==> config.mk <==
export PLATFORM = ihp-sg13g2
export DESIGN_NAME = seq_pattern_tx
export DESIGN_NICKNAME = d
export VERILOG_FILES = /design/src/rtl/seq_pattern_tx.sv
export SDC_FILE = /design/constraint.sdc
export NUM_CORES = 1
export LEC_CHECK = 0
export BUFFER_PORTS_ARGS = -buffer_cell sg13g2_buf_2
export CELL_PAD_IN_SITES_DETAIL_PLACEMENT = 2
export CELL_PAD_IN_SITES_GLOBAL_PLACEMENT = 2
export CORE_MARGIN = 24
export CORE_UTILIZATION = 34
export CTS_BUF_LIST = sg13g2_buf_2
export DETAILED_ROUTE_END_ITERATION = 16
export MAX_ROUTING_LAYER = Metal4
export PLACE_DENSITY = 0.81
export SLEW_MARGIN = 25
export SYNTH_ARGS = -nofsm -noshare
export SYNTH_HDL_FRONTEND = slang
export SYNTH_SLANG_ARGS = --single-unit
==> constraint.sdc <==
create_clock -name clk -period 1 [get_ports clk]
set_input_delay 0.1 -clock clk [delete_from_list [all_inputs] [get_ports clk]]
set_output_delay 0.1 -clock clk [all_outputs]
set_load 0.02 [all_outputs]
==> src/rtl/seq_pattern_tx.sv <==
// Serial pattern transmitter: sends PATTERN MSB-first, repeated `count` times.
// Define SEQ_TX_GAP_EN to insert GAP_LEN idle cycles between repetitions.
module seq_pattern_tx #(
  parameter int unsigned       WIDTH   = 4,
  parameter logic [WIDTH-1:0]  PATTERN = 4'b1101,
  parameter int unsigned       GAP_LEN = 2
) (
  input  logic       clk,
  input  logic       reset,
  input  logic       start,
  input  logic [7:0] count,
  input  logic       abort,
  output logic       x,
  output logic       x_valid,
  output logic       busy,
  output logic       done
);

  localparam int unsigned CW = $clog2(WIDTH);

`ifdef SEQ_TX_GAP_EN
  typedef enum logic [1:0] {IDLE, SEND, GAP, DONE} state_e;
`else
  typedef enum logic [1:0] {IDLE, SEND, DONE} state_e;
`endif

  state_e           state_q, state_d;
  logic [WIDTH-1:0] shift_q, shift_d;
  logic [CW-1:0]    bit_cnt_q, bit_cnt_d;
  logic [7:0]       rep_q, rep_d;
`ifdef SEQ_TX_GAP_EN
  logic [3:0]       gap_cnt_q, gap_cnt_d;
`endif
  logic             x_q, x_d;
  logic             x_valid_q, x_valid_d;
  logic             busy_q, busy_d;
  logic             done_q, done_d;

  always_ff @(posedge clk) begin
    if (!reset) begin
      state_q   <= IDLE;
      shift_q   <= '0;
      bit_cnt_q <= '0;
      rep_q     <= '0;
`ifdef SEQ_TX_GAP_EN
      gap_cnt_q <= '0;
`endif
      x_q       <= 1'b0;
      x_valid_q <= 1'b0;
      busy_q    <= 1'b0;
      done_q    <= 1'b0;
    end else begin
      state_q   <= state_d;
      shift_q   <= shift_d;
      bit_cnt_q <= bit_cnt_d;
      rep_q     <= rep_d;
`ifdef SEQ_TX_GAP_EN
      gap_cnt_q <= gap_cnt_d;
`endif
      x_q       <= x_d;
      x_valid_q <= x_valid_d;
      busy_q    <= busy_d;
      done_q    <= done_d;
    end
  end

  // shift_q holds the bit currently on x at its MSB while in SEND.
  always_comb begin
    state_d   = state_q;
    shift_d   = shift_q;
    bit_cnt_d = bit_cnt_q;
    rep_d     = rep_q;
`ifdef SEQ_TX_GAP_EN
    gap_cnt_d = gap_cnt_q;
`endif
    if (abort && (state_q != IDLE)) begin
      state_d = IDLE;
    end else begin
      case (state_q)
        IDLE: begin
          if (start && !abort) begin
            if (count != 8'd0) begin
              rep_d     = count;
              shift_d   = PATTERN;
              bit_cnt_d = CW'(WIDTH - 1);
              state_d   = SEND;
            end else begin
              state_d = DONE;
            end
          end
        end
        SEND: begin
          shift_d = shift_q << 1;
          if (bit_cnt_q == '0) begin
            rep_d = rep_q - 8'd1;
            if (rep_q == 8'd1) begin
              state_d = DONE;
            end else begin
`ifdef SEQ_TX_GAP_EN
              gap_cnt_d = 4'(GAP_LEN - 1);
              state_d   = GAP;
`else
              shift_d   = PATTERN;
              bit_cnt_d = CW'(WIDTH - 1);
`endif
            end
          end else begin
            bit_cnt_d = bit_cnt_q - CW'(1);
          end
        end
`ifdef SEQ_TX_GAP_EN
        GAP: begin
          if (gap_cnt_q == 4'd0) begin
            shift_d   = PATTERN;
            bit_cnt_d = CW'(WIDTH - 1);
            state_d   = SEND;
          end else begin
            gap_cnt_d = gap_cnt_q - 4'd1;
          end
        end
`endif
        DONE:    state_d = IDLE;
        default: state_d = IDLE;
      endcase
    end
  end

  // Outputs are registered from the next state so they align with it.
  always_comb begin
    x_valid_d = (state_d == SEND);
    x_d       = (state_d == SEND) && shift_d[WIDTH-1];
    busy_d    = (state_d != IDLE);
    done_d    = (state_d == DONE);
  end

  assign x       = x_q;
  assign x_valid = x_valid_q;
  assign busy    = busy_q;
  assign done    = done_q;

endmodule

==> results of run 1 <==
==> worst max-delay path: stages, from the launching register on <==
cell and delay (ns):
sg13g2_dfrbpq_2 0.22, sg13g2_nor3_2 0.16, sg13g2_nand3_1 0.15, sg13g2_and2_2 0.15
sg13g2_or2_1 0.12, sg13g2_o21ai_1 0.09
==> worst max path at each step <==
stage	slack, ns	from	to	depth (start not counted)
4_1_cts	0.003	x_valid	x	6
5_1_grt	-0.07	done	shift_q[2]	4
2_1_floorplan	0.03	done	shift_q[1]	7
3_3_place_gp	-0.03	count[6]	rep_q[3]	7
6_report	-0.008	rep_q[1]	shift_q[1]	5
3_5_place_dp	-0.04	count[6]	bit_cnt_q[1]	7
==> per-layer routing <==
layer,track usage,vias to the layer above,routed length [um]
Metal3,0.0698,47,2220
Metal5,-,-,0
Metal4,0,0,343
Metal1,-,580,-
Metal2,0.126,567,3170
==> cells by family (layout without fill, tap and decap cells) <==
kind of cell	count (synthesis)	count (layout)	synth area share
compound gates	39	39	0.197
buf+inv	11	61	0.0473
flops	17	17	0.434
mux	2	2	0.0189
other cells	1	17	0.00378
simple gates	60	60	0.299
==> cell type report <==
cell class / count / area, um2 / share of cell area
sequential: 17 / 846 / 0.332
timing repair buffer: 46 / 435 / 0.171
clock inverter: 3 / 16.3 / 0.00641
tie: 17 / 123 / 0.0484
inverter: 7 / 38.1 / 0.0149
multi-input combinational: 101 / 1050 / 0.410
clock buffer: 5 / 45.4 / 0.0178
==> metrics by stage <==
stage | TNS, ns | hold WS, ns | utilization | total power [mW] | std cells
2_1_floorplan | 0 | 0.187 | - | 1.15 | 146
3_3_place_gp | -0.0471 | 0.279 | 0.428 | 1.25 | 178
3_5_place_dp | -0.183 | 0.307 | 0.428 | 1.26 | 178
4_1_cts | 0 | 0.0847 | 0.446 | 1.55 | 187
5_1_grt | -0.518 | 0.0860 | 0.474 | 1.67 | 196
6_report | -0.00793 | 0.107 | 0.474 | 1.59 | 196
==> power groups by stage <==
stage / Clock [mW] / Combinational, mW / Sequential (mW)
3_5_place_dp: 0 / 0.254 / 1.00
6_report: 0.290 / 0.302 / 0.994
2_1_floorplan: 0 / 0.152 / 1.00
4_1_cts: 0.297 / 0.261 / 0.989
3_3_place_gp: 0 / 0.246 / 1.00
5_1_grt: 0.338 / 0.333 / 0.995
==> sequential cells by signal, summed over array words and instances (netlist names) <==
name and flops:
x 1, busy 1, x_valid 1, rep_q 8, bit_cnt_q 2, shift_q 3, done 1
==> synth_stat cells (2+ instances only) <==
master and instances:
sg13g2_nor3_1 7, sg13g2_and2_1 8, sg13g2_nand2_1 3, sg13g2_nand3_1 3
sg13g2_or2_1 5, sg13g2_nor3_2 2, sg13g2_buf_1 2, sg13g2_nor2_1 14
sg13g2_nand4_1 2, sg13g2_nand2b_1 4, sg13g2_o21ai_1 14, sg13g2_a221oi_1 2
sg13g2_inv_1 7, sg13g2_a21oi_1 17, sg13g2_nor4_2 2, sg13g2_nor2_2 3
sg13g2_mux2_1 2, sg13g2_nor2b_1 3, sg13g2_a22oi_1 5, sg13g2_dfrbpq_1 17
==> timing repair <==
action                                  in CTS  in global routing
endpoints found under the setup margin       6                 14
resized for setup                            5                 20
setup buffers                                1                  9
pin swaps                                    1                 16
==> cells in the final DEF (no fill, tap or decap), types with 3 or more instances in the layout <==
master           Yosys  final
sg13g2_and2_1        8      6
sg13g2_buf_8         1      3
sg13g2_dfrbpq_1     17     10
sg13g2_o21ai_1      14     14
sg13g2_nor2_1       14     13
sg13g2_nor2b_2       1      3
sg13g2_dfrbpq_2      0      7
sg13g2_and2_2        1      3
sg13g2_a22oi_1       5      5
sg13g2_tiehi         1     17
sg13g2_buf_2         0     26
sg13g2_buf_1         2     20
sg13g2_nand2b_1      4      4
sg13g2_nor3_1        7      4
sg13g2_a21oi_1      17     14
sg13g2_nor2_2        3      4
sg13g2_inv_1         7     10
sg13g2_nand3_1       3      3
sg13g2_or2_1         5      5
sg13g2_a21oi_2       1      4
sg13g2_nor3_2        2      5
==> flow_summary.json, run 1 <==
{
  "timing.hold.worst_endpoint": "busy",
  "rsz0062_at_grt": "yes",
  "netlist_top_cells_area": "sg13g2_dfrbpq_1 (43%), sg13g2_a21oi_1 (8.0%), sg13g2_o21ai_1 (6.6%)",
  "yosys_most_used_dff": "sg13g2_dfrbpq_1",
  "number_of_clock_sinks": 17,
  "post_route_cells_drive_above_1_share": 0.311,
  "io_buffer_count": 15,
  "netSwitchingFraction": 0.236,
  "antenna_found_initial": 0,
  "cts.clk_slew.worst_paths_ns": 0.07,
  "tritoncts": "built",
  "syn-cell-area_um2": 1920,
  "cts.path.max_buffers": 2,
  "total_switching_power_uw": 375,
  "cts.hold.buffers_added": 0,
  "timing.max_cap.violations": 0,
  "p_int_mw": 1.21,
  "irDropWorstVdd_uv": 3260,
  "gp_congestion": 0.592,
  "yosys_register_bits": 17,
  "report.final.setup_viol": 1,
  "synth_largest_area_cell": "sg13g2_dfrbpq_1",
  "setup_slack_ns": -0.00793,
  "initialDrtViolationCount": 42,
  "fin_area_um2": 2550,
  "failed_checks": "negative setup slack",
  "synth_seq_area_share": 0.434,
  "num_antenna_cells": 0,
  "critical_path_class": "flop to flop",
  "worst-endpoint-required_ns": 1.07,
  "power_frac_comb": 0.190,
  "clock_power_share": 0.183,
  "period_share": 1.01,
  "synthesis.yosys.warnings": 1,
  "area_of_placed_instances_um2": 2300,
  "grt_first_pass_wirelength_mm": 7.95,
  "drt-vias-per-instance": 6.09,
  "timing.critical_path.to_type": "flop",
  "drt_wl_total_mm": 5.73,
  "cts-htree-levels": 2,
  "run_status": "complete, but fails checks",
  "core-area_um2": 5380,
  "vias": 1194,
  "synthesis.area_per_instance_um2": 14.8,
  "reg2reg_setup_slack_ns": -0.008,
  "grt_use_total": 0.0656,
  "die-area_um2": 15200,
  "worst_r2r_startpoint": "rep_q[1]",
  "chipWidth_um": 123,
  "critical_path.reg2reg.endpoint": "shift_q[1]",
  "num_io_pins": 16,
  "highest_net_fanout_along_the_worst_path": 4,
  "netlist-cell-type-count": 28,
  "via_count_of_the_first_global_routing_pass": 1210,
  "clk-insertion-delay-late_ns": 0.20,
  "worst_slew_pin_slew_ns": 0.216,
  "dr_drc_count": 0,
  "max_fanout_violation_count": 0,
  "cts-buffers-inserted": 5,
  "hpwl_mm": 3.88,
  "holdCritStartpoint": "start",
  "dieHeight_um": 123,
  "period_needed_ns": 1.01,
  "finalHoldViolations": 0,
  "place_worst_setup_slack_ns": -0.0403,
  "critPathLaunchType": "flop",
  "synth_largest_type_area_fraction": 0.434,
  "grt_overflow": 0,
  "core.rowCount": 19,
  "area_growth_from_synthesis_to_final_layout_pct": 32.8,
  "nWellTaps": 0,
  "clk_root_buffer_cell": "sg13g2_buf_2",
  "p_seq_frac": 0.627,
  "antenna_left": 0,
  "hold_depth": 3,
  "p_leak_nw": 183,
  "max_slew_vio_count": 0,
  "detail_route.wl_per_cell_um": 29.2,
  "slew_headroom": 0.914,
  "num-fill-cells": 370,
  "floorplan.initialDensity": 0.357,
  "final_nets": 207,
  "maximum_clock_frequency_mhz": 992,
  "clock-skew-final_ns": 0.0128,
  "r2r.worst_path.cells": 5,
  "data_arrival_critical_path_ns": 1.08,
  "dr.pass1.iters": 4,
  "p_per_area_nw_per_um2": 622,
  "post_synth_inst_count": 130,
  "hold_path.class": "primary input to flop",
  "largest_net_degree_at_the_start_of_global_routing": 9
}
No activity file was read; power rests on OpenSTA's default activity.
==> run 2, diff against run 1 <==
--- a/config.mk
+++ b/config.mk
@@ -14,6 +14,7 @@
 export DETAILED_ROUTE_END_ITERATION = 16
 export MAX_ROUTING_LAYER = Metal4
 export PLACE_DENSITY = 0.81
+export REMOVE_ABC_BUFFERS = 1
 export SLEW_MARGIN = 25
 export SYNTH_ARGS = -nofsm -noshare
 export SYNTH_HDL_FRONTEND = slang
==> run 2 against run 1 <==
The flow still finishes with violations (negative setup slack). Count of clock-buffer cells in the layout stayed put. Routed wire length rose by 21%. Highest routed layer unchanged. First-iteration DRC count up 140%. Critical path depth grew 1. Critical endpoint unchanged. Combinational power increased by 20%. Setup slack worse by 0.080 ns. Register-to-register slack lost 0.08 ns. Hold slack improved by 0.0050 ns.
==> flow_summary.json, run 2 (synthesized netlist as in run 1, its figures left out) <==
{
  "grt_use_total": 0.0743,
  "dieHeight_um": 123,
  "area_of_placed_instances_um2": 2340,
  "reg2reg_setup_slack_ns": -0.09,
  "drt-vias-per-instance": 6.32,
  "antenna_left": 0,
  "p_leak_nw": 178,
  "hold_depth": 3,
  "dr_drc_count": 0,
  "holdCritStartpoint": "start",
  "cp_slowest_cell": "sg13g2_dfrbpq_2",
  "critical_path.reg2reg.endpoint": "shift_q[1]",
  "hold_path.class": "primary input to flop",
  "tritoncts": "built",
  "failed_checks": "negative setup slack",
  "multiInputGateArea_um2": 1080,
  "metal3_length_mm": 2.61,
  "p_int_mw": 1.23,
  "grt_overflow": 0,
  "critical_path_class": "flop to flop",
  "nWellTaps": 0,
  "core.rowCount": 19,
  "chipWidth_um": 123,
  "data_arrival_critical_path_ns": 1.16,
  "num-fill-cells": 369,
  "worst_slew_pin_slew_ns": 0.183,
  "netSwitchingFraction": 0.255,
  "finalHoldViolations": 0,
  "antenna_found_initial": 0,
  "core-area_um2": 5380,
  "top_register": "rep_q",
  "timing.hold.worst_endpoint": "busy",
  "number_of_clock_sinks": 17,
  "post_route_cells_drive_above_1_share": 0.361,
  "worst_r2r_startpoint": "rep_q[2]",
  "largest_register_ff_count": 8,
  "largest_net_degree_at_the_start_of_global_routing": 9,
  "layout_commonest_cell": "sg13g2_buf_2",
  "place_worst_setup_slack_ns": -0.0745,
  "dr.pass1.iters": 4,
  "total_switching_power_uw": 422,
  "vias": 1315,
  "worst-endpoint-required_ns": 1.07,
  "io_buffer_count": 15,
  "clock-skew-final_ns": 0.0102,
  "hpwl_mm": 4.15,
  "area_growth_from_synthesis_to_final_layout_pct": 38.8,
  "fin_area_um2": 2670,
  "power_frac_comb": 0.219,
  "detail_route.wl_per_cell_um": 33.4,
  "clk-insertion-delay-late_ns": 0.20,
  "seq_area_um2": 851,
  "final_nets": 219,
  "maximum_clock_frequency_mhz": 919,
  "run_status": "complete, but fails checks",
  "num_antenna_cells": 0,
  "floorplan.initialDensity": 0.357,
  "cts.hold.buffers_added": 0,
  "r2r.worst_path.cells": 6,
  "gp_congestion": 0.588,
  "max_fanout_violation_count": 0,
  "via_count_of_the_first_global_routing_pass": 1228,
  "critPathLaunchType": "flop",
  "timing.critical_path.to_type": "flop",
  "slew_headroom": 0.927,
  "clock_power_share": 0.179,
  "report.final.setup_viol": 12,
  "cts.path.max_buffers": 2,
  "initialDrtViolationCount": 99,
  "cp_slowest_stage_delay_ns": 0.22,
  "critical_path.cell_chain": "nor3_2 -> buf_1 -> nand3_1 -> and2_2 -> or2_1 -> o21ai_1",
  "period_share": 1.09,
  "cts-htree-levels": 2,
  "die-area_um2": 15200,
  "commonest_non_fill_non_tap_cells_in_the_layout": "sg13g2_buf_2 (31), sg13g2_buf_1 (29), sg13g2_tiehi (17)",
  "rsz0062_at_grt": "yes",
  "detail_route.wirelength.metal2_mm": 3.87,
  "cts-buffers-inserted": 5,
  "p_seq_frac": 0.602,
  "num_io_pins": 16,
  "cts.clk_slew.worst_paths_ns": 0.06,
  "clk_root_buffer_cell": "sg13g2_buf_2",
  "irDropWorstVdd_uv": 4660,
  "setup_slack_ns": -0.0884,
  "dr_wl_metal4_um": 477,
  "timing.max_cap.violations": 0,
  "worst_path_depth": 6,
  "reg_top3": "rep_q: 8 flops, shift_q: 3 flops, bit_cnt_q: 2 flops",
  "period_needed_ns": 1.09,
  "worst-path-buf-inv": 1,
  "p_per_area_nw_per_um2": 620,
  "grt_first_pass_wirelength_mm": 8.94,
  "timing.critical_path.max_delay_family": "simple AND/OR/NAND/NOR gates",
  "max_slew_vio_count": 0,
  "drt_wl_total_mm": 6.95,
  "highest_net_fanout_along_the_worst_path": 4
}
==> run 2: changes by cell type in the layout (fill, tap and decap cells not counted), moves of 3 or more <==
cell             change
sg13g2_a21oi_1       -5
sg13g2_a21oi_2       +5
sg13g2_buf_1         +9
sg13g2_buf_2         +5
sg13g2_dfrbpq_1      -3
sg13g2_dfrbpq_2      +3
sg13g2_nor2_1        -3
sg13g2_nor2_2        +3
==> run 2: layer usage <==
metal / track usage / vias up / part of all wire
Metal4: 0.00421 / 0 / 0.069
Metal3: 0.0707 / 53 / 0.38
Metal1: - / 606 / -
Metal5: - / - / 0
Metal2: 0.149 / 656 / 0.56
==> run 2: tightest hold or removal path: stages <==
cell and delay [ns]:
sg13g2_buf_2 0.07, sg13g2_nor2_1 0.06, sg13g2_nor3_1 0.05
==> run 2: stage by stage <==
step | setup TNS [ns] | total power, mW | hold WS, ns | std cells | utilization
floorplan | -3.04 | 1.14 | 0.187 | 142 | -
detailed placement | -0.299 | 1.26 | 0.294 | 184 | 0.434
global placement | -0.00417 | 1.25 | 0.284 | 184 | 0.434
finish | -0.482 | 1.65 | 0.112 | 208 | 0.496
CTS | -0.00457 | 1.57 | 0.0998 | 197 | 0.459
global route | -1.53 | 1.72 | 0.0807 | 208 | 0.496
==> run 2: cell type report <==
type	count	area share
flip-flops and latches	17	0.319
repair buffers	58	0.191
clock inverters	3	0.00613
clock buffers	5	0.0170
inverters	7	0.0143
tie cells	17	0.0463
multi-input cells	101	0.406
==> run 2: how the worst max path moves through the flow <==
stage,endpoint,from
2_1_floorplan,rep_q[7],x_valid
3_3_place_gp,rep_q[6],count[6]
3_5_place_dp,bit_cnt_q[1],rep_q[2]
4_1_cts,bit_cnt_q[1],rep_q[1]
5_1_grt,shift_q[1],rep_q[2]
6_report,shift_q[1],rep_q[2]
==> run 2: timing repair <==
item | 4_1_cts | 5_1_grt
setup endpoints to repair | 8 | 16
resized for setup | 10 | 29
pin swaps | 5 | 16
setup buffers | 5 | 12
==> run 2: power groups by stage <==
| stage | registers (mW) | logic, mW | clock network (mW) |
|---|---|---|---|
| floorplan | 1.00 | 0.142 | 0 |
| global placement | 1.00 | 0.251 | 0 |
| detailed placement | 1.00 | 0.262 | 0 |
| CTS | 0.990 | 0.283 | 0.297 |
| global route | 0.996 | 0.390 | 0.339 |
| finish | 0.995 | 0.362 | 0.296 |
==> run 3, diff against run 2 <==
--- a/config.mk
+++ b/config.mk
@@ -8,7 +8,7 @@
 export BUFFER_PORTS_ARGS = -buffer_cell sg13g2_buf_2
 export CELL_PAD_IN_SITES_DETAIL_PLACEMENT = 2
 export CELL_PAD_IN_SITES_GLOBAL_PLACEMENT = 2
-export CORE_MARGIN = 24
+export CORE_ASPECT_RATIO = 0.7
 export CORE_UTILIZATION = 34
 export CTS_BUF_LIST = sg13g2_buf_2
 export DETAILED_ROUTE_END_ITERATION = 16
==> run 3 against run 2 <==
The run now ends clean. Clock power down 4%. Sequential power down 0.4%. Critical path depth decreased by 1.
==> flow_summary.json, run 3 (synthesized netlist as in run 1, its figures left out) <==
{
  "critical_path.cell_chain": "nor3_2 -> and2_1 -> a21oi_1 -> or2_1 -> a221oi_1",
  "core.rowCount": 16,
  "maximum_clock_frequency_mhz": 1000,
  "clk_root_buffer_cell": "sg13g2_buf_2",
  "period_share": 0.997,
  "slew_headroom": 0.928,
  "cts-buffers-inserted": 5,
  "worst_slew_pin_slew_ns": 0.181,
  "p_per_area_nw_per_um2": 634,
  "cts.clk_slew.worst_paths_ns": 0.06,
  "finalHoldWorstSlack_ns": 0.104,
  "nWellTaps": 0,
  "max_fanout_violation_count": 0,
  "clk-insertion-delay-late_ns": 0.20,
  "drt-vias-per-instance": 5.76,
  "die-area_um2": 12200,
  "layout_commonest_cell": "sg13g2_buf_2",
  "timing.max_cap.violations": 0,
  "initialDrtViolationCount": 47,
  "antenna_found_initial": 0,
  "core-area_um2": 5400,
  "period_needed_ns": 0.997,
  "floorplan.initialDensity": 0.356,
  "max_slew_vio_count": 0,
  "finalHoldViolations": 0,
  "chipWidth_um": 125,
  "grt_use_total": 0.0849,
  "reg_top3": "rep_q: 8 flops, shift_q: 3 flops, bit_cnt_q: 2 flops",
  "dieHeight_um": 97.9,
  "critical_path_class": "flop to flop",
  "hpwl_mm": 4.09,
  "highest_net_fanout_along_the_worst_path": 4,
  "dr_drc_count": 0,
  "metal3_length_mm": 2.28,
  "grt_first_pass_wirelength_mm": 8.05,
  "detail_route.wirelength.metal2_mm": 2.69,
  "hold_path.class": "primary input to flop",
  "p_leak_nw": 189,
  "post_route_cells_drive_above_1_share": 0.312,
  "gp_congestion": 0.596,
  "cp_slowest_cell": "sg13g2_dfrbpq_2",
  "largest_net_degree_at_the_start_of_global_routing": 9,
  "dr_wl_metal4_um": 52,
  "clock-skew-final_ns": 0.00326,
  "cts.path.max_buffers": 2,
  "report.final.setup_viol": 0,
  "cp_slowest_stage_delay_ns": 0.20,
  "worst-endpoint-required_ns": 1.05,
  "io_buffer_count": 15,
  "data_arrival_critical_path_ns": 1.05,
  "area_growth_from_synthesis_to_final_layout_pct": 28.1,
  "detail_route.wl_per_cell_um": 26.6,
  "highest-signal-layer": "Metal4",
  "top_register": "rep_q",
  "num_io_pins": 16,
  "vias": 1089,
  "drt_wl_total_mm": 5.02,
  "timing.critical_path.to_type": "flop",
  "commonest_non_fill_non_tap_cells_in_the_layout": "sg13g2_buf_2 (28), sg13g2_tiehi (17), sg13g2_a21oi_1 (16)",
  "layout.cells.non_filler": 189,
  "numPlacedInstances": 179,
  "dr.pass1.iters": 4,
  "rsz0062_at_grt": "yes",
  "largest_register_ff_count": 8,
  "run_status": "completed",
  "tritoncts": "built",
  "num_antenna_cells": 0,
  "final_nets": 200,
  "critPathLaunchType": "flop",
  "cts-htree-levels": 2,
  "grt_overflow": 0,
  "via_count_of_the_first_global_routing_pass": 1216,
  "number_of_clock_sinks": 17,
  "irDropWorstVdd_uv": 5780,
  "antenna_left": 0
}
## run 3: cell types whose count changed in the layout (fill, tap and decap cells not counted)
cell / delta
sg13g2_buf_1: -16
sg13g2_a21oi_1: +7
sg13g2_a21oi_2: -7
sg13g2_buf_2: -3
sg13g2_dfrbpq_1: +3
sg13g2_dfrbpq_2: -3
sg13g2_nor2_1: +2
sg13g2_nor2_2: -2
sg13g2_buf_4: +1
sg13g2_buf_8: -1
sg13g2_nand2_1: +1
sg13g2_nand2_2: -1
## run 3: final cells by class
type / instances / area [um2]
multi-input combinational: 101 / 1030
timing repair buffer: 39 / 356
sequential: 17 / 846
inverter: 7 / 38.1
tie: 17 / 123
clock inverter: 3 / 16.3
clock buffer: 5 / 45.4
fill: 376 / 2940
## run 3: layer usage
layer | vias up | global-route usage
Metal1 | 567 | -
Metal2 | 512 | 0.157
Metal3 | 10 | 0.0940
Metal4 | 0 | 0
Metal5 | - | -
## run 3: final timing paths
check	from	end	slack, ns	cells after the start
hold reg to reg	shift_q[0]	shift_q[1]	0.32	2
setup / recovery	rep_q[3]	rep_q[7]	0.003	5
setup reg to reg	rep_q[3]	rep_q[7]	0.003	5
hold / removal	start	busy	0.10	3
## run 3: worst max-delay path: cells and delay by family, from the launching register on
kind             cells  cell delay (ns)
AND/OR/NAND/NOR      3             0.43
flip-flops           1             0.20
AO/OA/AOI/OAI        2             0.22
## run 3: per-stage QoR
stage	power, mW	cell area [um2]	setup slack (ns)	utilization	TNS [ns]
after detailed placement	1.26	2310	-0.0736	0.427	-0.451
after global routing	1.64	2460	-0.0707	0.455	-0.359
final	1.56	2460	0.00287	0.455	0
after CTS	1.55	2390	-0.0393	0.443	-0.0842
after global placement	1.25	2310	-0.0194	0.427	-0.0710
after floorplan	1.14	1980	-0.316	-	-3.04
## run 3: timing repair
action / CTS / global route
pin swaps: 4 / 6
hold buffers: 0 / 0
setup buffers: 0 / 2
endpoints found under the setup margin: 9 / 15
resized for setup: 9 / 15
## run 3: report_power, final
part / total (mW) / switching (mW) / internal (mW)
registers: 0.991 / 0.0227 / 0.969
logic: 0.285 / 0.162 / 0.122
clock network: 0.284 / 0.175 / 0.109
